[src/rtl/line_burst_arbiter.sv]
// line_burst_arbiter: round-robin sharing of one 64-bit burst memory port between I- and D-cache 256-bit line transfers.
module line_burst_arbiter #(
  parameter int BEATS = 4
) (
  input  logic                clk,
  input  logic                rst,
  input  logic                i_mem_read,
  input  logic                i_mem_write,
  input  logic [31:0]         i_mem_address,
  input  logic [64*BEATS-1:0] i_mem_wdata,
  output logic [64*BEATS-1:0] i_mem_rdata,
  output logic                i_mem_resp,
  input  logic                d_mem_read,
  input  logic                d_mem_write,
  input  logic [31:0]         d_mem_address,
  input  logic [64*BEATS-1:0] d_mem_wdata,
  output logic [64*BEATS-1:0] d_mem_rdata,
  output logic                d_mem_resp,
  output logic                burst_read,
  output logic                burst_write,
  output logic [31:0]         burst_address,
  output logic [63:0]         burst_wdata,
  input  logic [63:0]         burst_rdata,
  input  logic                burst_resp
);
  localparam int LW = 64 * BEATS;
  localparam int BW = $clog2(BEATS);
  typedef enum logic [1:0] {IDLE, READ, WRITE, DONE} state_e;
  state_e          state_q;
  logic            grant_q;
  logic [BW-1:0]   beat_q;
  logic [31:0]     addr_q;
  logic [LW-1:0]   line_q;
  logic            wr_q;
  logic            i_req, d_req, pick_d, sel_wr, last_beat, done;
  assign i_req     = i_mem_read | i_mem_write;
  assign d_req     = d_mem_read | d_mem_write;
  // grant_q doubles as last_grant: it only changes at a grant, so ties go to the other client
  assign pick_d    = d_req & (~i_req | ~grant_q);
  assign sel_wr    = pick_d ? d_mem_write : i_mem_write;
  assign last_beat = beat_q == BW'(BEATS - 1);
  always_ff @(posedge clk) begin
    if (!rst) begin
      state_q <= IDLE;
      grant_q <= 1'b0;
      beat_q  <= '0;
      addr_q  <= '0;
      line_q  <= '0;
      wr_q    <= 1'b0;
    end else begin
      case (state_q)
        IDLE: if (i_req | d_req) begin
          grant_q <= pick_d;
          addr_q  <= (pick_d ? d_mem_address : i_mem_address) & ~32'h1f;
          if (sel_wr) line_q <= pick_d ? d_mem_wdata : i_mem_wdata;
          wr_q    <= sel_wr;
          beat_q  <= '0;
          state_q <= sel_wr ? WRITE : READ;
        end
        READ: if (burst_resp) begin
          line_q[64*beat_q +: 64] <= burst_rdata;
          beat_q <= beat_q + 1'b1;
          if (last_beat) state_q <= DONE;
        end
        WRITE: if (burst_resp) begin
          beat_q <= beat_q + 1'b1;
          if (last_beat) state_q <= DONE;
        end
        default: state_q <= IDLE;
      endcase
    end
  end
  assign done          = state_q == DONE;
  assign burst_read    = state_q == READ;
  assign burst_write   = state_q == WRITE;
  assign burst_address = addr_q;
  assign burst_wdata   = burst_write ? line_q[64*beat_q +: 64] : 64'h0;
  assign i_mem_resp    = done & ~grant_q;
  assign d_mem_resp    = done & grant_q;
  assign i_mem_rdata   = (i_mem_resp & ~wr_q) ? line_q : '0;
  assign d_mem_rdata   = (d_mem_resp & ~wr_q) ? line_q : '0;
endmodule

[config.mk]
export PLATFORM = asap7
export DESIGN_NAME = line_burst_arbiter
export DESIGN_NICKNAME = d
export VERILOG_FILES = /design/src/rtl/line_burst_arbiter.sv
export SDC_FILE = /design/constraint.sdc
export NUM_CORES = 1
export LEC_CHECK = 0
export BUFFER_PORTS_ARGS = -buffer_cell BUFx4_ASAP7_75t_R
export CAP_MARGIN = 20
export CELL_PAD_IN_SITES_DETAIL_PLACEMENT = 0
export CELL_PAD_IN_SITES_GLOBAL_PLACEMENT = 2
export CORE_AREA = 2 2 41.3 41.5
export CORNER = BC
export DETAILED_ROUTE_END_ITERATION = 8
export DIE_AREA = 0 0 43.3 43.5
export HOLD_SLACK_MARGIN = 10.0
export PLACE_DENSITY = 0.83
export SYNTH_ARGS = -nofsm -noshare
export SYNTH_HDL_FRONTEND = slang
export SYNTH_SLANG_ARGS = --single-unit
export TNS_END_PERCENT = 100
[constraint.sdc]
# times in ps, capacitances in fF
create_clock -name clk -period 330 [get_ports clk]
set_input_delay 99 -clock clk [delete_from_list [all_inputs] [get_ports clk]]
set_output_delay 99 -clock clk [all_outputs]
set_load 5 [all_outputs]
==> flow_summary.yaml, run 1 <==
run:
  maxCapViolCount: 0
status:
  status: "finished with violations"
  violations: "setup timing"
routing:
  dr_total_vias: 45800
  wirelength_um: 24800
  vias_per_cell: 9.12
  dr.pass1.iters: 5
  drt_iter0_drc: 1901
  drc: 0
  wl_per_cell_um: 4.94
  ant_nets: 0
yosys:
  async_flop_share_pct: 0
  yosysUniqueCellTypes: 30
  syn_area_um2: 395
  syn_avg_cell_area_um2: 0.109
  ys_ff_latch: 289
  synth-main-ff-cell: "DFFHQNx1"
  ys_warn_count: 1
  synth-seq-area-share_pct: 21.3
  syn_inst: 3627
place:
  port_buffers: 1243
  placed_area_um2: 517
  hpwl_um: 19100
  place_congestion: 0.634
setup_path:
  crit_path_start_kind: "register"
  required_ps: 231
  arrival_ps: 293
  crit_type: "reg2out"
  path_cells: "OR2x6 > OR3x4 > BUFx6f > BUFx6f > NOR2x1 > BUFx4"
  crit_path_start: "state_q[1]"
  cp_max_fo: 14
  endpoint_kind: "primary output"
  cp_slowest_cell: "DFFHQNx3"
  r2r-start: "beat_q[1]"
  crit_top_cell: "BUFx6f"
  max_stage_delay_ps: 53
sta:
  fin_crit_sh_pct: 119
  finClkSkew_ps: 7.07
  relSlewSlack_pct: 30.4
  finalCriticalPeriod_ps: 392
  finalHoldViolations: 0
  setup_tns_ps: -23260
  setup_ws_ps: -62.1
  drv_slew: 0
  fmax_ghz: 2.55
  setup_viol_count_final: 578
  rsz0062_at_grt: "yes"
  worst_pin_slew_ps: 223
power:
  irDropWorstVdd_v: 0.00599
  fin_total_pwr_mw: 11.4
  p_leak_nw: 398
  power_density_nw_per_um2: 20900
finish:
  layout.nets: 5293
  stdcell_area_um2: 545
  drive_gt1_share_pct: 53.6
  diodes: 0
  fin_util_pct: 35.5
  final_common_cell: "BUFx4"
  area_delta_synth_final_pct: 37.9
  layout.cells.most_common_list: "BUFx4, AO21x1, OA211x2"
grt:
  grt_pass1_vias: 38000
  grt_max_degree: 117
  grt-ovfl-total: 0
  track_usage_pct: 14.6
  grt_pass1_wl_um: 31600
clocking:
  cts_buffers: 20
  cts-htree-levels: 1
  clk_pin_slew_ps: 14
  hold_buffers: 0
  clk_latency_ps: 74
  cts_root_buffer: "BUFx8"
  cts_sinks: 289
  cts_tree: "done"
  clockBufferDepth: 3
floorplan:
  start_util_pct: 25.8
  die_y_um: 43.5
  dieArea_um2: 1880
  die_width_um: 43.3
  core_area_um2: 1530
  fp-row-count: 145
  num_io_pins: 1259
hold_path:
  hold_class: "reg2reg"
  hp-start: "burst_address[29]"
flip-flops by register name (all words and copies together) (netlist names):
name / count
grant_q: 1
burst_address: 27
state_q: 2
line_q: 256
beat_q: 2
wr_q: 1
Yosys cell counts (3+ instances only):
library cell    n  area [um^2]
OR3x1          30         2.62
NOR2x1        262         22.9
DFFHQNx1      289         84.3
OA211x2       413         48.2
OR2x2           3        0.262
BUFx3          24         2.10
OA21x2         68         6.94
AO21x1        440         38.5
BUFx2         471         34.3
BUFx6f         21         3.06
AND5x1        256         29.9
NAND2x1       131         11.5
AND2x2        315         27.6
AOI21x1         5        0.583
AO21x2         77         7.86
INVx1         288         12.6
AO221x1       256         37.3
AND3x1        258         22.6
NAND2x2         5        0.729
timing repair:
item / 4_1_cts / 5_1_grt
gates resized for setup: 171 / 190
setup endpoints to repair: 578 / 587
setup buffers: 4 / 35
pin swaps: 2 / 37
cloned: 7 / 18
cell families after synthesis:
logic type	Yosys count	synth area share, %
buffers and inverters	808	13.3
AO/OA/AOI/OAI	1263	35.4
other	1	0.0111
AND/OR/NAND/NOR	1265	30.0
adder cells (fa/ha/maj)	1	0.0332
flip-flops	289	21.3
routing by layer:
metal | global-route usage [%] | up-vias | share of wire (%) | wire (um)
M7 | 0 | - | 0 | 0
M6 | 0.0490 | 6 | 0.069 | 17
M5 | 6.58 | 18 | 8.0 | 1970
M4 | 9.71 | 888 | 17 | 4270
M3 | 26.6 | 4771 | 42 | 10500
M2 | 29.2 | 24700 | 32 | 8020
M1 | - | 15400 | - | -
where the power goes:
group          switching, mW  internal [mW]  total, mW
Sequential             0.623           2.41       3.03
Combinational           3.83           3.21       7.04
Clock                  0.573          0.744       1.32
Total                   5.02           6.37       11.4
worst max-delay path: cells and delay by family (launching register included):
family                 cells  cell delay (ps)
buffers and inverters      3               71
DFF                        1               53
and+or+nand+nor            3               73
area by class of cell:
cell class / instances / area [um^2]
sequential: 289 / 84.4
timing repair buffer: 1512 / 167
clock inverter: 2 / 0.175
clock buffer: 33 / 8.72
fill: 7791 / 989
inverter: 289 / 12.7
tie: 5 / 0.219
multi-input combinational: 2529 / 262
tap: 363 / 10.6
final timing paths:
| kind | end | slack, ps | cells after the start |
|---|---|---|---|
| setup / recovery | d_mem_rdata[173] | -62 | 6 |
| hold / removal | burst_address[29] | 52 | 2 |
| setup reg to reg | line_q[168] | 9 | 7 |
| hold reg to reg | burst_address[29] | 52 | 2 |
through the flow:
step	cells	hold slack, ps	worst slack (ps)
2_1_floorplan	3631	59.9	20.1
3_3_place_gp	4927	51.5	-2.50
3_5_place_dp	4927	51.1	-2.87
4_1_cts	4973	51.8	-59.3
5_1_grt	5022	52.3	-71.9
6_report	5022	51.8	-62.1
(Power assumes the default switching activity.)
==> run 2: changes to the inputs <==
--- a/config.mk
+++ b/config.mk
@@ -15,6 +15,7 @@
 export DIE_AREA = 0 0 43.3 43.5
 export HOLD_SLACK_MARGIN = 10.0
 export PLACE_DENSITY = 0.83
+export REMOVE_ABC_BUFFERS = 1
 export SYNTH_ARGS = -nofsm -noshare
 export SYNTH_HDL_FRONTEND = slang
 export SYNTH_SLANG_ARGS = --single-unit
==> run 2 against run 1 <==
The flow still finishes with violations (setup timing). Power hardly changed. Design area up 1.3%. Die area stayed put. Clock skew is 3.4 ps higher. Final cell count grew 0.24%. Combinational power is essentially flat. Critical path type unchanged. Largest cell class unchanged.
==> flow_summary.yaml, run 2 (same netlist as run 1, synthesis figures left out) <==
status:
  status: "finished with violations"
  violations: "setup timing"
sta:
  fmax_ghz: 2.54
  rsz0062_at_grt: "yes"
  drv_slew: 0
  finalHoldViolations: 0
  setup_viol_count_final: 615
  fin_crit_sh_pct: 119
  worst_pin_slew_ps: 244
  setup_ws_ps: -63.2
  finalCriticalPeriod_ps: 393
  finClkSkew_ps: 10.5
  relSlewSlack_pct: 23.8
  setup_tns_ps: -28035
clocking:
  clockBufferDepth: 3
  cts_root_buffer: "BUFx8"
  clk_latency_ps: 75
  cts-htree-levels: 1
  clk_pin_slew_ps: 14
  cts_tree: "done"
  cts_buffers: 20
  hold_buffers: 0
  cts_sinks: 289
routing:
  wl_m3_um: 10300
  wl_m2_um: 7790
  vias_per_cell: 9.02
  wirelength_um: 24500
  ant_nets: 0
  wl_per_cell_um: 4.87
  routed.top_layer: "M7"
  drc: 0
  drt_iter0_drc: 1668
  route.m4.wl_um: 4200
  dr_total_vias: 45400
  dr.pass1.iters: 7
setup_path:
  crit_type: "reg2out"
  r2r-start: "state_q[1]"
  cp_top_family: "buffers and inverters"
  arrival_ps: 294
  ff2ff_setup_slack_ps: -39
  endpoint_kind: "primary output"
  critPathBufInv: 4
  r2r_cells: 9
  r2r_end: "line_q[191]"
  crit_path_start: "state_q[1]"
  cp_slowest_cell: "DFFHQNx3"
  required_ps: 231
  max_stage_delay_ps: 50
  crit_path_start_kind: "register"
  crit_top_cell: "BUFx3"
  path_cells: "OR2x6 > OR3x4 > BUFx3 > BUFx3 > BUFx12f > NOR2x1 > BUFx4"
  cp_max_fo: 28
power:
  irDropWorstVdd_v: 0.00679
  p_leak_nw: 408
  power_density_nw_per_um2: 20600
  p_int_mw: 6.41
  p_clk_share_pct: 11.5
  p_switching_mw: 4.97
  power_frac_seq_pct: 26.5
  combPwrFrac_pct: 61.9
  sw_frac_of_total_pct: 43.7
place:
  place_inst: 4936
  place_congestion: 0.626
  hpwl_um: 19100
  port_buffers: 1243
finish:
  layout.cells.non_filler: 5034
  diodes: 0
  top_register: "line_q"
  fin_util_pct: 36.0
  final_common_cell: "BUFx4"
  area_delta_synth_final_pct: 39.7
  largest_reg_flops: 256
  layout.cells.most_common_list: "BUFx4, AO21x1, OA211x2"
  layout.nets: 5307
  drive_gt1_share_pct: 54.0
floorplan:
  die_width_um: 43.3
  start_util_pct: 25.8
  num_io_pins: 1259
  core_area_um2: 1530
  dieArea_um2: 1880
  die_y_um: 43.5
  fp-row-count: 145
grt:
  track_usage_pct: 14.6
  grt_pass1_wl_um: 31700
  grt_max_degree: 117
  grt_pass1_vias: 38500
  grt-ovfl-total: 0
hold_path:
  hold_class: "reg2reg"
  whs_path_depth: 2
  min_to: "burst_address[23]"
  hp-start: "burst_address[23]"
run:
  maxCapViolCount: 0
run 2: cell count changes in the layout (fill, tap and decap cells not counted), moves of 2 or more:
cell     previous run  this run
BUFx4            1154      1065
NOR2x2             52        58
BUFx12f            40        47
BUFx4f             35        61
INVx2               0         2
AND3x4              0         6
BUFx6f            155       229
AND3x1            258       252
BUFx3             129       124
NOR2x1            210       204
run 2: cell type report:
type                       count  area, um^2
tie                            5       0.219
timing repair buffer        1526         173
sequential                   289        84.4
tap                          363        10.6
clock inverter                 3       0.248
inverter                     289        12.7
multi-input combinational   2529         263
fill                        7795         982
clock buffer                  30        8.62
run 2: power by group through the flow:
stage / clock [mW] / combinational (mW) / sequential (mW)
after global placement: 0 / 6.82 / 3.03
after CTS: 1.32 / 6.95 / 3.00
after global routing: 1.35 / 7.26 / 3.05
after detailed placement: 0 / 6.84 / 3.03
after floorplan: 0 / 3.84 / 2.70
final: 1.31 / 7.05 / 3.02
run 2: what timing repair did:
item                                    4_1_cts  5_1_grt
endpoints found under the setup margin      579      620
pin swaps                                     4        4
setup buffers                                30       18
resized for setup                           408      108
gates cloned                                 20        4
run 2: worst register-to-register path: stages, from the launching register on:
cell	delay, ps
DFFHQNx3	48
BUFx3	19
BUFx3	16
BUFx3	29
AND3x1	41
OA222x2	37
BUFx3	31
NAND2x2	14
BUFx24	23
AO21x2	110
run 2: worst max path at each step:
| stage | end | cells after the start |
|---|---|---|
| floorplan | d_mem_rdata[0] | 3 |
| global placement | d_mem_rdata[179] | 6 |
| detailed placement | d_mem_rdata[179] | 6 |
| CTS | d_mem_rdata[73] | 7 |
| global route | d_mem_rdata[22] | 8 |
| finish | d_mem_rdata[39] | 7 |
run 2: per-stage QoR:
stage	power, mW	setup WS, ps	hold WS [ps]	instance area, um^2
global placement	9.85	7.61	51.5	519
floorplan	6.54	-1202	63.2	356
CTS	11.3	-68.0	52.1	547
detailed placement	9.86	6.68	51.3	519
finish	11.4	-63.2	52.0	552
global route	11.7	-72.9	53.1	552
run 2: layer usage:
metal | global-route usage, % | up-vias
M3 | 26.3 | 4753
M2 | 29.0 | 24200
M5 | 7.67 | 18
M1 | - | 15400
M4 | 9.53 | 1004
M7 | 0.0671 | -
M6 | 0.0523 | 6
==> run 3: changes to the inputs <==
--- a/config.mk
+++ b/config.mk
@@ -6,7 +6,6 @@
 export NUM_CORES = 1
 export LEC_CHECK = 0
 export BUFFER_PORTS_ARGS = -buffer_cell BUFx4_ASAP7_75t_R
-export CAP_MARGIN = 20
 export CELL_PAD_IN_SITES_DETAIL_PLACEMENT = 0
 export CELL_PAD_IN_SITES_GLOBAL_PLACEMENT = 2
 export CORE_AREA = 2 2 41.3 41.5
@@ -14,7 +13,7 @@
 export DETAILED_ROUTE_END_ITERATION = 8
 export DIE_AREA = 0 0 43.3 43.5
 export HOLD_SLACK_MARGIN = 10.0
-export PLACE_DENSITY = 0.83
+export PLACE_DENSITY = 0.72
 export REMOVE_ABC_BUFFERS = 1
 export SYNTH_ARGS = -nofsm -noshare
 export SYNTH_HDL_FRONTEND = slang
==> run 3 against run 2 <==
The flow still finishes with violations (setup timing). Utilization down 0.070 points. Global-route usage grew 0.14 points. Power is 0.93% higher. Largest power group unchanged. Design area is 0.20% lower. Worst setup slack improved by 2.0 ps.
==> flow_summary.yaml, run 3 (same netlist as run 1, synthesis figures left out) <==
sta:
  rsz0062_at_grt: "yes"
  setup_viol_count_final: 610
  finClkSkew_ps: 6.53
  finalHoldViolations: 0
  finalCriticalPeriod_ps: 391
  setup_tns_ps: -24338
  fin_crit_sh_pct: 119
  relSlewSlack_pct: 10.0
  drv_slew: 0
  fmax_ghz: 2.56
  setup_ws_ps: -61.1
  worst_pin_slew_ps: 288
place:
  place_inst: 4933
  dp_slack_ps: 6.68
  hpwl_um: 18700
  port_buffers: 1243
  place_congestion: 0.619
clocking:
  clk_latency_ps: 72
  clockBufferDepth: 3
  cts-htree-levels: 1
  cts_sinks: 289
  clk_pin_slew_ps: 13
  cts_buffers: 20
  hold_buffers: 0
  cts_root_buffer: "BUFx8"
  cts_tree: "done"
finish:
  layout.cells.most_common_list: "BUFx4, AO21x1, OA211x2"
  drive_gt1_share_pct: 54.1
  largest_reg_flops: 256
  regArea_um2: 84.4
  area_delta_synth_final_pct: 39.4
  multi_input_area_um2: 263
  fillers: 7993
  final_common_cell: "BUFx4"
  top_register: "line_q"
  layout.nets: 5287
  diodes: 0
  layout.cells.non_filler: 5015
  fin_util_pct: 35.9
floorplan:
  core_area_um2: 1530
  die_y_um: 43.5
  dieArea_um2: 1880
  num_io_pins: 1259
  start_util_pct: 25.8
  fp-row-count: 145
  die_width_um: 43.3
power:
  irDropWorstVdd_v: 0.00668
  p_leak_nw: 407
  power_density_nw_per_um2: 20800
grt:
  grt-ovfl-total: 0
  grt_pass1_vias: 38100
  grt_pass1_wl_um: 32000
  track_usage_pct: 14.8
  grt_max_degree: 130
routing:
  drt_iter0_drc: 1571
  dr.pass1.iters: 8
  drc: 0
  vias_per_cell: 9.08
  dr_total_vias: 45500
  ant_nets: 0
  wl_per_cell_um: 4.97
  wirelength_um: 24900
hold_path:
  hold_class: "reg2reg"
setup_path:
  crit_path_start_kind: "register"
  endpoint_kind: "primary output"
  cp_max_fo: 27
  arrival_ps: 292
  crit_type: "reg2out"
  required_ps: 231
run:
  maxCapViolCount: 0
status:
  status: "finished with violations"
  violations: "setup timing"
==> run 3: path summary, 6_finish.rpt <==
check                    start  slack [ps]  cells after the start           endpoint
min          burst_address[10]          52                      2  burst_address[10]
max                 state_q[1]         -61                      6   d_mem_rdata[167]
min reg2reg  burst_address[10]          52                      2  burst_address[10]
max reg2reg            grant_q         -21                      6         line_q[28]
==> run 3: timing repair <==
item,CTS,global route
setup buffers,19,11
gates cloned,11,8
pin swaps,11,21
endpoints found under the setup margin,580,582
resized for setup,350,135
==> run 3: final cells by class <==
type	count	share of cell area [%]
Timing Repair Buffer	1506	31.1
Sequential cell	289	15.3
Clock inverter	1	0.0132
Multi-Input combinational cell	2529	47.8
Inverter	289	2.31
Clock buffer	33	1.56
Tie cell	5	0.0397
Tap cell	363	1.92
==> run 3: routing by layer <==
layer | GRT usage (%) | routed length, um
M2 | 31.1 | 8630
M3 | 27.4 | 10800
M4 | 8.17 | 3670
M5 | 6.16 | 1850
M6 | 0 | 4
M7 | 0 | 0
==> run 3: per-stage QoR <==
| step | hold slack, ps | cell area, um^2 | power [mW] |
|---|---|---|---|
| finish | 52.1 | 551 | 11.5 |
| global route | 52.8 | 551 | 11.8 |
| CTS | 52.1 | 544 | 11.4 |
| detailed placement | 51.0 | 519 | 9.91 |
| global placement | 51.4 | 519 | 9.90 |
| floorplan | 63.2 | 356 | 6.54 |
==> run 3: power by group <==
| part | switching (mW) | internal (mW) | leakage (nW) |
|---|---|---|---|
| sequential | 0.609 | 2.41 | 47.3 |
| clock | 0.565 | 0.732 | 8.51 |
| combinational | 3.88 | 3.29 | 351 |
==> run 3: critical path: stages (launching register included) <==
cell and delay (ps):
DFFHQNx3 49, OR2x6 21, OR3x4 40, BUFx6f 19, BUFx10 20, NOR2x1 14
BUFx4 24
